===== src/rtl/receptor_salida_pkg.sv =====
// Shared types and constants for the output-side drain of the 4x4 FIFO switch.
package receptor_salida_pkg;

    localparam int unsigned DATA_WIDTH = 10;
    localparam int unsigned CNT_WIDTH  = 5;
    localparam int unsigned N_PORTS    = 4;
    localparam int unsigned PORT_WIDTH = 2;
    localparam int unsigned DEST_MSB   = DATA_WIDTH - 1;

    typedef enum logic [1:0] {
        ST_RST  = 2'd0,
        ST_HOLD = 2'd1,
        ST_SCAN = 2'd2
    } state_t;

    // Index of the set bit in a one-hot port vector (0 when none set).
    function automatic logic [PORT_WIDTH-1:0] onehot_to_idx(input logic [N_PORTS-1:0] oh);
        logic [PORT_WIDTH-1:0] r;
        r = '0;
        for (int i = 0; i < int'(N_PORTS); i++) begin
            if (oh[i]) r = PORT_WIDTH'(i);
        end
        return r;
    endfunction

endpackage


===== src/rtl/receptor_salida_rr_selector.sv =====
// Combinational round-robin pick: first requesting, non-excluded port at or above ptr (mod 4).
module receptor_salida_rr_selector
    import receptor_salida_pkg::*;
(
    input  logic [N_PORTS-1:0]    req_mask,
    input  logic [N_PORTS-1:0]    excl_mask,
    input  logic [PORT_WIDTH-1:0] ptr,
    output logic [N_PORTS-1:0]    grant,
    output logic                  grant_valid
);

    logic [N_PORTS-1:0]    cand;
    logic [PORT_WIDTH-1:0] pos;

    always_comb begin
        grant       = '0;
        grant_valid = 1'b0;
        pos         = '0;
        cand        = req_mask & ~excl_mask;
        for (int i = 0; i < int'(N_PORTS); i++) begin
            pos = ptr + PORT_WIDTH'(i);
            if (!grant_valid && cand[pos]) begin
                grant[pos]  = 1'b1;
                grant_valid = 1'b1;
            end
        end
    end

endmodule


===== src/rtl/receptor_salida.sv =====
// Drains output FIFOs 4..7 round-robin, checks destinations and keeps queryable per-port receive counts.
module receptor_salida
    import receptor_salida_pkg::*;
(
    input  logic                  clk,
    input  logic                  reset,
    input  logic                  enable,
    input  logic [N_PORTS-1:0]    empty_out,
    input  logic [DATA_WIDTH-1:0] FIFO_data_out4,
    input  logic [DATA_WIDTH-1:0] FIFO_data_out5,
    input  logic [DATA_WIDTH-1:0] FIFO_data_out6,
    input  logic [DATA_WIDTH-1:0] FIFO_data_out7,
    output logic                  pop4,
    output logic                  pop5,
    output logic                  pop6,
    output logic                  pop7,
    output logic [DATA_WIDTH-1:0] data_rx,
    output logic                  data_rx_valid,
    output logic [PORT_WIDTH-1:0] port_rx,
    output logic                  dest_err,
    output logic [CNT_WIDTH-1:0]  err_count,
    input  logic [PORT_WIDTH-1:0] idx,
    input  logic                  req,
    output logic                  valid_contador,
    output logic [CNT_WIDTH-1:0]  contador_out
);

    state_t                state, state_nxt;
    logic                  sel_en;
    logic [N_PORTS-1:0]    pop_q;
    logic [N_PORTS-1:0]    grant;
    logic                  grant_valid;
    logic [PORT_WIDTH-1:0] ptr;
    logic [PORT_WIDTH-1:0] grant_idx;
    logic [PORT_WIDTH-1:0] cap_port;
    logic [DATA_WIDTH-1:0] cap_data;
    logic                  cap_hit;
    logic                  cap_bad;
    logic [CNT_WIDTH-1:0]  cnt [N_PORTS];

    assign {pop7, pop6, pop5, pop4} = pop_q;

    // The port popped this cycle is masked so its stale empty flag cannot re-select it.
    receptor_salida_rr_selector u_rr_selector (
        .req_mask    (~empty_out),
        .excl_mask   (pop_q),
        .ptr         (ptr),
        .grant       (grant),
        .grant_valid (grant_valid)
    );

    assign grant_idx = onehot_to_idx(grant);
    assign cap_port  = onehot_to_idx(pop_q);
    assign cap_hit   = |pop_q;
    assign cap_bad   = cap_data[DEST_MSB -: PORT_WIDTH] != cap_port;

    always_comb begin
        unique case (cap_port)
            2'd0:    cap_data = FIFO_data_out4;
            2'd1:    cap_data = FIFO_data_out5;
            2'd2:    cap_data = FIFO_data_out6;
            default: cap_data = FIFO_data_out7;
        endcase
    end

    always_ff @(posedge clk) begin
        if (!reset) state <= ST_RST;
        else        state <= state_nxt;
    end

    always_comb begin
        state_nxt = state;
        sel_en    = 1'b0;
        unique case (state)
            ST_RST:  state_nxt = ST_HOLD;
            ST_HOLD: begin
                sel_en = enable;
                if (enable) state_nxt = ST_SCAN;
            end
            ST_SCAN: begin
                sel_en = enable;
                if (!enable) state_nxt = ST_HOLD;
            end
            default: state_nxt = ST_RST;
        endcase
    end

    // Pop issue, capture of the previously popped word, counters and query port.
    always_ff @(posedge clk) begin
        if (!reset) begin
            pop_q          <= '0;
            ptr            <= '0;
            data_rx        <= '0;
            data_rx_valid  <= 1'b0;
            port_rx        <= '0;
            dest_err       <= 1'b0;
            err_count      <= '0;
            valid_contador <= 1'b0;
            contador_out   <= '0;
            for (int i = 0; i < int'(N_PORTS); i++) cnt[i] <= '0;
        end else begin
            pop_q <= (sel_en && grant_valid) ? grant : '0;
            if (sel_en && grant_valid) ptr <= grant_idx + PORT_WIDTH'(1);

            data_rx_valid <= cap_hit;
            dest_err      <= cap_hit && cap_bad;
            if (cap_hit) begin
                data_rx <= cap_data;
                port_rx <= cap_port;
                if (cnt[cap_port] != '1) cnt[cap_port] <= cnt[cap_port] + CNT_WIDTH'(1);
                if (cap_bad && err_count != '1) err_count <= err_count + CNT_WIDTH'(1);
            end

            // Reads the pre-increment count when a capture hits the same port.
            valid_contador <= req;
            if (req) contador_out <= cnt[idx];
        end
    end

endmodule


===== config.mk =====
export PLATFORM = asap7
export DESIGN_NAME = receptor_salida
export DESIGN_NICKNAME = d
export VERILOG_FILES = /design/src/rtl/receptor_salida_pkg.sv /design/src/rtl/receptor_salida_rr_selector.sv /design/src/rtl/receptor_salida.sv
export SDC_FILE = /design/constraint.sdc
export NUM_CORES = 1
export LEC_CHECK = 0
export BUFFER_PORTS_ARGS = -buffer_cell BUFx2_ASAP7_75t_R
export CAP_MARGIN = 10
export CORE_MARGIN = 2
export CORE_UTILIZATION = 50
export CORNER = TC
export DETAILED_ROUTE_END_ITERATION = 8
export GPL_TIMING_DRIVEN = 0
export PLACE_DENSITY = 0.78
export SYNTH_ARGS = -nofsm -noshare
export SYNTH_HDL_FRONTEND = slang
export SYNTH_SLANG_ARGS = --single-unit
export TNS_END_PERCENT = 10

===== constraint.sdc =====
# times in ps, capacitances in fF
create_clock -name clk -period 290 [get_ports clk]
set_input_delay 14.5 -clock clk [delete_from_list [all_inputs] [get_ports clk]]
set_output_delay 14.5 -clock clk [all_outputs]
set_load 0.5 [all_outputs]

Word-level counts from Yosys, hierarchy flattened
Memory sizes are Yosys's and may differ from the RTL's. A register that Yosys moved wholly into a read port is not among the register bits.
Cells that the tools add are included.

storage, ports and cells
  memory bits (writable) = 20
  logic and storage cells = 104
  memories = 1
  bits in registers = 28
  output and inout bits = 29

cells by class
  add/sub/neg operators = 6
  equality and inequality tests = 9
  $lt $le $gt $ge = 8
  muxes and demuxes = 43
  bitwise gates (word level) = 6
  reduce and logical (&&, ||, !) cells = 22

memories
  memory  depth  bits a word  rd ports  clocked after Yosys merged registers in  write ports  RTL line               text
  cnt     4      5            2         1                                        4            receptor_salida.sv:39  logic [CNT_WIDTH-1:0] cnt [N_PORTS];

operators by type and width
  kind                   count
  $pmux W10 S3           1
  $mux W1                21
  $mux W4                4
  $mux W2                7
  $lt A2 B3 Y1 const B   4
  $or A4 B4 Y4           3
  $add A5 B1 Y5 const B  2
  $logic_and A1 B1 Y1    10
  $ne A5 B5 Y1 const B   2
  $bmux W1 S2            4
  $demux W1 S2           4
  $ge A2 B1 Y1 const B   4
  $not A4 Y4             2
  $pmux W2 S3            1
  $reduce_and A2 Y1      3
  $mux W5                1
  $reduce_or A5 Y1       1
  $add A2 B1 Y2 const B  2
  $add A2 B2 Y2 const B  2
  $and A4 B4 Y4          1
  $eq A2 B1 Y1 const B   2
  $eq A2 B2 Y1 const B   2
  $logic_not A1 Y1       4
  $logic_not A2 Y1       2
  4 further kinds        5

Depth between registers and ports, before layout
Gate-level depths: netlist of the first run.

  depth in word-level cells = 18
  mapped depth = 8

Modules after synthesis
Synthesis of the first run repeated with hierarchy kept, for this count alone.

second synthesis, totals
  cell total of the unflattened synthesis = 387
  area, all modules = 46.248 um2

modules (own cells, without submodules)
  module                       cells an instance  seq. area each (um2)  instances  area an instance (um2)
  receptor_salida              358                15.455                1          43.492
  receptor_salida_rr_selector  29                 0.000                 1          2.756

Least setup slack after synthesis of the first run
OpenSTA, ideal clock, no wires.

  path type = reg-to-reg
  from = register pop_q[3]
  to = memory cnt[0][2]
  path slack = -2.0 ps
  arrival time = 271.7 ps
  cell stages (with the launch flop) = 8
  library setup time = 20.3 ps
  cell sequence = DFFHQNx1 -> AND2x4 -> OA211x2 -> AOI221x1 -> AND3x1 -> BUFx6f -> OR2x6 -> AO32x2

RTL lines
  element                 RTL line                text
  from (decl)             receptor_salida.sv:30   logic [N_PORTS-1:0] pop_q;
  from (signal assigned)  receptor_salida.sv:102  pop_q <= (sel_en && grant_valid) ? grant : '0;
  to (decl)               receptor_salida.sv:39

==> results.md, run 1 <==
* Synth Cell Area at 46.1 sq um
* DP HPWL at 911 um
* Commonest non-fill, non-tap cell in the layout: BUFx2
* Die Height at 13.6 um
* GP Congestion at 0.603
* Final hold vios at 0
* Layout fillers at 462
* CP max stage cell: DFFHQNx1
* Bufs on Longest Clock Path at 2
* WP data required at 336 ps
* DR iter-0 viols at 76
* Port bufs at 77
* FF+latch count, synth at 53
* Critical Path AT at 352 ps
* Synth area leaders: DFFHQNx1, OA211x2, AO21x1
* Via density at 6.97
* Yosys Warn Count at 1
* Area delta synth->final at 20.9%
* Die W at 13.6 um
* P_leak at 56.8 nW
* Post-synth ARST share at 0%
* Grt ovf at 0
* Setup WS post-layout at -15.8 ps
* Pin count of the biggest net entering global routing at 15
* Synth Area per Inst at 0.124 sq um
* Sequential fraction of the synthesis area at 33.5%
* Utilization after layout at 64.0%
* Most common cell on crit path: BUFx6f
* VDD IR max at 2.41 mV
* Ys flop type: DFFHQNx1
* Worst Path Class, Setup: reg -> reg
* Clock power frac at 21.9%
* Dpl cells at 518
* CP startpoint kind: flop
* CTS H-tree lvls at 2
* Unrepaired setup endpoints after global routing: yes
* Clock transition at the registers of the reported paths at 45 ps
* Cell count after synthesis at 373
* Nets at 524
* Number of global-route vias before repair at 3429
* P per Cell Area at 7560 nW/um^2
* Worst-margin pin slew at 56.4 ps
* DRC Markers at 0
* Clock sinks at 53
* Peak Freq at 3270 MHz
* CTS buffer count at 5
* Comb power frac at 23.0%
* Status: finished with violations
* Distinct cell type count of the synthesized netlist at 41
* Final setup fails at 21
* Slew headroom at 82.4%
* DR vias at 3778
* Switching Share at 26.9%
* Global-route wire length before repair at 1.71 mm
* NetSw at 0.114 mW
* Num ports at 79
* Ant diodes at 0
* Clk Tree Root Cell: BUFx2
* Highest-count cells in the layout ignoring fill and taps: BUFx2, INVx1, DFFHQNx1
* Max FO, Critical Path at 8
* Min Tclk post-route at 306 ps
* Share of post-route cells with drive strength above 1 at 51.3%
* Period utilization at 105%
* Yosys top cell area share at 33.5%
* Hold Path Class: in -> reg
* Nature of the critical path endpoint: flop
* Cell Rows at 34
* Synth area leader: DFFHQNx1
* Die area at 185 sq um
* Initial DRT Pass Iterations at 4
* Slew Limit Fails at 0
* Cell Chain, Critical Path: BUFx6f -> OA21x2 -> AOI21x1 -> OA222x2 -> AND3x1 -> BUFx6f -> OR2x6 -> AO32x2
* Core area at 87.2 sq um
* Overall Global Routing Usage at 7.17%
* Synth Net Count at 423
* Failing checks: negative setup slack
* Clock latency on the worst-skew pair at 58 ps
* Worst clock skew at 5.70 ps
* CP peak stage delay at 76 ps
* Share of power burned in registers at 55.0%
* Routed WL at 1.13 mm
* Mean routed wirelength per cell at 2.08 um
* Starting Density at 52.9%
* CTS tree: built
* Non-filler cells, final at 542
* Final ANT Viol Nets at 0
* Max-Cap Viols at 0
* Internal power at 0.308 mW
[cell families after synthesis]
kind of cell             after synthesis  synth area share (%)
adder cells (fa/ha/maj)                1                 0.284
buffers and inverters                 78                  10.2
AND/OR/NAND/NOR                      107                  20.9
XOR/XNOR                               7                  2.43
AO/OA/AOI/OAI                        127                  32.7
flip-flops                            53                  33.5
[synthesized netlist by cell type (all sizes together), types with 4 or more instances]
master	instances
INV	57
DFFHQN	53
OA211	32
AO21	29
AND2	27
NAND2	24
OA21	24
BUF	21
AND3	18
OR2	15
NOR2	12
AO32	11
AO221	10
OR3	8
XNOR2	4
[sequential cells by signal (all words and copies together) (netlist names)]
register        cells
valid_contador      1
port_rx             2
ptr                 2
data_rx            10
cnt                20
data_rx_valid       1
err_count           5
contador_out        5
pop_q               4
dest_err            1
state               2
[cell type report]
| cell class | instances | area [sq um] | share of cell area (%) |
|---|---|---|---|
| buffer | 21 | 2.16 | 3.87 |
| inverter | 57 | 2.57 | 4.60 |
| clock buffer | 7 | 0.554 | 0.993 |
| multi-input combinational | 242 | 26.1 | 46.7 |
| tap | 68 | 1.98 | 3.55 |
| sequential | 53 | 15.5 | 27.7 |
| timing repair buffer | 94 | 7.00 | 12.5 |
[per-stage QoR]
stage	TNS (ps)	power [mW]	area [sq um]	hold slack, ps	setup slack, ps
3_3_place_gp	-234	0.335	53.7	37.9	-21.7
3_5_place_dp	-257	0.336	53.7	38.4	-23.3
6_report	-192	0.422	55.8	1.80	-15.8
2_1_floorplan	-2.16	0.309	46.1	17.1	-1.92
5_1_grt	-350	0.433	55.8	1.47	-22.1
4_1_cts	-158	0.422	55.6	0.0882	-12.8
[worst paths after layout]
| path | startpoint | end | slack, ps | cells after the start |
|---|---|---|---|---|
| setup / recovery | pop_q[2]$_SDFF_PN0_ | cnt[0][2]$_SDFFCE_PN0P_ | -16 | 8 |
| setup reg to reg | pop_q[2]$_SDFF_PN0_ | cnt[0][2]$_SDFFCE_PN0P_ | -16 | 8 |
| hold / removal | enable | state[1]$_SDFFE_PN0P_ | 2 | 4 |
| hold reg to reg | cnt[3][3]$_DFFE_PP_ | cnt[3][3]$_DFFE_PP_ | 61 | 1 |
[routing by layer]
layer | global-route usage, % | routed length (um) | vias to the layer above | share of wire, %
M1 | - | - | 1499 | -
M2 | 16.3 | 445 | 1991 | 40
M3 | 13.8 | 504 | 241 | 45
M4 | 2.43 | 118 | 45 | 10
M5 | 2.34 | 58 | 2 | 5.2
M6 | 0 | 0 | 0 | 0
M7 | 0 | 0 | - | 0
[power by group through the flow]
stage	clock network (mW)	logic [mW]	registers (mW)
CTS	0.0930	0.0967	0.232
finish	0.0926	0.0972	0.232
floorplan	0	0.0674	0.242
global placement	0	0.0930	0.242
detailed placement	0	0.0939	0.242
global route	0.0979	0.102	0.233
[critical path, delay by kind of cell (launching register included)]
kind / cells / cell delay, ps
buffers and inverters: 2 / 51
and+or+nand+nor: 2 / 53
AOI/OAI and AO/OA: 4 / 111
DFF: 1 / 76
[what timing repair did]
action	CTS	global route
pin swaps	10	5
gates resized for setup	4	1
setup buffers	9	1
hold buffers	6	1
endpoints found under the hold margin	9	1
setup endpoints to repair	22	24
Power figures use the tool's default switching activity.
==> run 2: changes to the inputs <==
- SETUP_SLACK_MARGIN: unset -> 30.0
==> run 2 against run 1 <==
Compared with the run above:
- fmax shrank 0.38%
- combinational power is 2% higher
- setup slack worse by 1.2 ps
- non-clock buffer count increased by 4
- die area did not move
- count of clock-buffer cells in the layout grew 1
- flip-flop and latch count is the same
- clock skew rose by 1.1 ps
- routed wire length up 1.8%
- the flow still finishes with violations (negative setup slack)
- register-to-register slack barely moved
==> results.md, run 2 (synthesized netlist as in run 1, its figures left out) <==
* Pin count of the biggest net entering global routing at 17
* Final setup fails at 21
* Slew Limit Fails at 0
* RR Startpoint: pop_q[3]$_SDFF_PN0_
* Max FO, Critical Path at 8
* Status: finished with violations
* Highest-count cells in the layout ignoring fill and taps: BUFx2, INVx1, DFFHQNx1
* Core area at 87.2 sq um
* CP startpoint kind: flop
* Die area at 185 sq um
* Number of flip-flops in the largest register at 20
* Hold Crit Start: req
* DR iter-0 viols at 114
* GP Congestion at 0.595
* Die Height at 13.6 um
* CP delay by family, top: compound AO/OA/AOI/OAI gates
* Number of global-route vias before repair at 3457
* Failing checks: negative setup slack
* Max-Cap Viols at 0
* Hold Path Class: in -> reg
* Grt ovf at 0
* CTS H-tree lvls at 2
* Starting Density at 52.9%
* WP data required at 337 ps
* Clock latency on the worst-skew pair at 60 ps
* Worst clock skew at 6.82 ps
* Nets at 528
* DP HPWL at 905 um
* Clock transition at the registers of the reported paths at 50 ps
* Register-to-register setup slack at -17 ps
* P_leak at 59.4 nW
* VDD IR max at 3.13 mV
* Mean routed wirelength per cell at 2.10 um
* Clk Tree Root Cell: BUFx2
* Port bufs at 77
* Num ports at 79
* Overall Global Routing Usage at 7.32%
* Layout fillers at 485
* Final ANT Viol Nets at 0
* Buf/Inv on CP at 2
* CP max stage cell: DFFHQNx2
* Routed WL at 1.15 mm
* Reg with most FFs: cnt
* Dpl ws at -21.8 ps
* CTS tree: built
* Commonest non-fill, non-tap cell in the layout: BUFx2
* Clock sinks at 53
* Bufs on Longest Clock Path at 2
* Most common cell on crit path: BUFx6f
* Initial DRT Pass Iterations at 4
* Cell Chain, Critical Path: BUFx6f -> OAI21x1 -> OA21x2 -> OA222x2 -> AND3x1 -> BUFx6f -> OR2x6 -> AO32x2
* Unrepaired setup endpoints after global routing: yes
* Area of the multi-input gates at 26.4 sq um
* Final hold vios at 0
* DR vias at 3851
* Via density at 7.04
* Global-route wire length before repair at 1.74 mm
* Worst Path Class, Setup: reg -> reg
* Hold Crit Endpoint: contador_out[3]$_SDFFE_PN0P_
* Die W at 13.6 um
* Sequential Area at 15.5 sq um
* CP peak stage delay at 83 ps
* Cell Rows at 34
* Share of post-route cells with drive strength above 1 at 52.4%
* Ant diodes at 0
* Slew headroom at 82.0%
* Nature of the critical path endpoint: flop
* Worst-case reg-to-reg path depth at 8
* Critical Path AT at 354 ps
* Min Tclk post-route at 307 ps
* Regs by FF count: cnt x20, data_rx x10
* DRC Markers at 0
* Worst-margin pin slew at 57.5 ps
* P per Cell Area at 8430 nW/um^2
* Peak Freq at 3260 MHz
* RR Endpoint: cnt[0][2]$_SDFFCE_PN0P_
* Period utilization at 106%
* Hold Path Stages at 3
* Power, Total at 0.482 mW
* CTS buffer count at 5
* Area delta synth->final at 23.9%
* Setup WS post-layout at -17.0 ps
[run 2: metal layers]
layer	global-route usage [%]	vias to the layer above	wire length [um]
M6	0	0	0
M2	16.7	1995	434
M7	0	-	0
M4	1.98	56	133
M5	2.69	0	64
M1	-	1508	-
M3	14.2	292	513
[run 2: worst max-delay path by stage]
stage	to	slack [ps]	cells after the start	from
finish	cnt[0][2]$_SDFFCE_PN0P_	-17	8	pop_q[3]$_SDFF_PN0_
global route	cnt[1][2]$_SDFFCE_PN0P_	-20	8	pop_q[3]$_SDFF_PN0_
CTS	cnt[0][2]$_SDFFCE_PN0P_	-12	7	pop_q[3]$_SDFF_PN0_
detailed placement	cnt[0][2]$_SDFFCE_PN0P_	-22	7	pop_q[3]$_SDFF_PN0_
global placement	cnt[0][2]$_SDFFCE_PN0P_	-21	7	pop_q[3]$_SDFF_PN0_
floorplan	cnt[0][2]$_SDFFCE_PN0P_	-2	8	pop_q[3]$_SDFF_PN0_
[run 2: repair_timing]
action / CTS / global route
pin swaps: 7 / 10
hold buffers: 8 / 0
cloned: 0 / 0
hold endpoints to repair: 11 / 0
resized for setup: 9 / 5
endpoints found under the setup margin: 41 / 42
setup buffers: 8 / 5
[run 2: per-stage QoR]
step | TNS (ps) | instance area [sq um] | hold slack, ps | utilization, % | cells
floorplan | -2.15 | 46.1 | 17.1 | - | 373
global placement | -229 | 53.7 | 37.9 | 61.6 | 518
detailed placement | -235 | 53.7 | 38.4 | 61.6 | 518
CTS | -134 | 56.6 | 2.83 | 64.8 | 542
global route | -321 | 57.2 | 1.58 | 65.5 | 547
finish | -224 | 57.2 | 4.54 | 65.5 | 547
[run 2: cell type report]
cell class	instances	share of cell area, %
Inverter	57	4.49
Buffer	21	3.88
Sequential cell	53	27.1
Multi-Input combinational cell	242	46.1
Timing Repair Buffer	98	12.9
Clock buffer	8	2.12
Tap cell	68	3.47
[run 2: worst min-delay path: cells and delay by family]
kind                   cells  cell delay (ps)
AOI/OAI and AO/OA          1               32
buffers and inverters      2               39
[run 2: report_power, final]
part	switching, mW	internal (mW)	leakage, nW
Combinational	0.0441	0.0548	46.0
Clock	0.0700	0.0806	1.67
Sequential	0.00492	0.227	11.8
==> run 3: changes to the inputs <==
- CORE_MARGIN: 2 -> 1
- CTS_CLUSTER_SIZE: unset -> 8
==> run 3 against run 2 <==
Compared with the run above:
- the run still ends with negative setup slack unresolved
- register-to-register slack lost 3 ps
- sequential power is essentially flat
- clock power shrank 32%
- critical path depth is the same
- global-route usage grew 2.4 points
- sequential share of layout area grew 0.53 points
- power shrank 10%
- first-iteration DRC count shrank 25%
- cell area shrank 1.9%
==> results.md, run 3 (synthesized netlist as in run 1, its figures left out) <==
* P per Cell Area at 7710 nW/um^2
* Final hold vios at 0
* VDD IR max at 2.94 mV
* Peak Freq at 3220 MHz
* Die Height at 11.6 um
* Final ANT Viol Nets at 0
* RR Startpoint: pop_q[1]$_SDFF_PN0_
* Max FO, Critical Path at 10
* DR iter-0 viols at 86
* Die W at 11.6 um
* Worst clock skew at 6.83 ps
* Clock transition at the registers of the reported paths at 48 ps
* Clk Tree Root Cell: BUFx2
* CTS tree: built
* Layout fillers at 480
* Commonest non-fill, non-tap cell in the layout: BUFx2
* M4 wire length at 118 um
* Bufs on Longest Clock Path at 2
* GP Congestion at 0.597
* Worst-case reg-to-reg path depth at 8
* Max-Cap Viols at 0
* RR Endpoint: cnt[0][2]$_SDFFCE_PN0P_
* DP HPWL at 836 um
* Slew headroom at 81.4%
* Nets at 523
* Hold Crit Endpoint: pop_q[1]$_SDFF_PN0_
* Hold Crit Start: empty_out[1]
* Mean routed wirelength per cell at 1.99 um
* Initial DRT Pass Iterations at 4
* Share of post-route cells with drive strength above 1 at 51.4%
* Period utilization at 107%
* Number of global-route vias before repair at 3571
* Via density at 7.00
* Die area at 135 sq um
* Slew Limit Fails at 0
* DRC Markers at 0
* Worst Path Class, Setup: reg -> reg
* Status: finished with violations
* Min Tclk post-route at 310 ps
* Failing checks: negative setup slack
* Highest-count cells in the layout ignoring fill and taps: BUFx2, INVx1, DFFHQNx1
* Setup WS post-layout at -20.2 ps
* M3 Routed Length at 501 um
* Sequential Area at 15.5 sq um
* Routed WL at 1.08 mm
* WP data required at 337 ps
* Ant diodes at 0
* Worst-margin pin slew at 59.5 ps
* Clock latency on the worst-skew pair at 59 ps
* Hold Path Stages at 4
* Clock sinks at 53
* CP startpoint kind: flop
* Overall Global Routing Usage at 9.76%
* Final setup fails at 21
* Regs by FF count: cnt x20, data_rx x10
* CTS buffer count at 5
* Core area at 90.3 sq um
* Reg with most FFs: cnt
* WL M2 at 422 um
* Dpl cells at 520
* P_leak at 57.2 nW
* Global-route wire length before repair at 1.71 mm
* Dpl ws at -24.2 ps
* Total Neg Setup Slack at -240 ps
* Pin count of the biggest net entering global routing at 16
* Number of flip-flops in the largest register at 20
* Nature of the critical path endpoint: flop
* DR vias at 3799
* CTS H-tree lvls at 2
* Area of the multi-input gates at 26.2 sq um
* Area delta synth->final at 21.5%
* Num ports at 79
* Cell Rows at 35
* Non-filler cells, final at 543
* Starting Density at 51.1%
* Hold Path Class: in -> reg
* Power, Total at 0.432 mW
* Register-to-register setup slack at -20 ps
* Grt ovf at 0
* Port bufs at 77
* Unrepaired setup endpoints after global routing: yes
* Critical Path AT at 357 ps
run 3: cell count changes in the layout (fill, tap and decap cells not counted), moves of 2 or more:
cell     change
NAND2x2      -3
BUFx3        -6
AND2x2       +2
NAND2x1      +3
AND2x4       -2
run 3: area by class of cell:
cell class	count	share of cell area, %
clock inverters	1	0.130
plain buffers	21	4.06
multi-input cells	242	46.7
inverters	57	4.58
clock buffers	6	1.01
well taps	70	3.64
repair buffers	93	12.3
flip-flops and latches	53	27.6
run 3: worst max-delay path, cell delays in order, from the launching register on:
cell,delay (ps)
DFFHQNx1,72
BUFx16f,31
NAND2x1,10
OA211x2,32
OA222x2,45
AND3x1,32
BUFx6f,23
OR2x6,23
AO32x2,27
run 3: what timing repair did:
action                     in CTS  in global routing
hold endpoints to repair       10                  0
gates cloned                    0                  0
pin swaps                      14                  5
resized for setup               7                  4
hold buffers                    8                  0
setup buffers                   8                  0
setup endpoints to repair      40                 43
run 3: routing by layer:
metal,track usage (%),share of wire [%],vias up
M7,0,0,-
M6,0,0,0
M5,2.51,3.4,0
M4,2.63,11,44
M3,19.5,46,262
M2,22.9,39,1996
M1,-,-,1497
run 3: worst max-delay path by stage:
stage | cells past startpoint | startpoint | end | slack (ps)
global route | 8 | pop_q[2]$_SDFF_PN0_ | cnt[1][3]$_SDFFCE_PN0P_ | -23
global placement | 7 | pop_q[3]$_SDFF_PN0_ | cnt[0][2]$_SDFFCE_PN0P_ | -23
CTS | 8 | pop_q[2]$_SDFF_PN0_ | cnt[0][2]$_SDFFCE_PN0P_ | -15
floorplan | 8 | pop_q[3]$_SDFF_PN0_ | cnt[0][2]$_SDFFCE_PN0P_ | -2
detailed placement | 7 | pop_q[3]$_SDFF_PN0_ | cnt[0][2]$_SDFFCE_PN0P_ | -24
finish | 8 | pop_q[1]$_SDFF_PN0_ | cnt[0][2]$_SDFFCE_PN0P_ | -20
run 3: where the power goes:
group / internal, mW / switching (mW) / total, mW
registers: 0.227 / 0.00488 / 0.232
logic: 0.0545 / 0.0439 / 0.0985
clock network: 0.0337 / 0.0679 / 0.102
run 3: per-stage QoR:
stage / instance area [sq um] / hold WS, ps / util [%]
after global placement: 53.8 / 38.2 / 59.6
after global routing: 56.1 / 2.67 / 62.1
after floorplan: 46.1 / 17.1 / -
after CTS: 55.9 / 5.38 / 61.9
final: 56.1 / 3.08 / 62.1
after detailed placement: 53.8 / 38.2 / 59.6
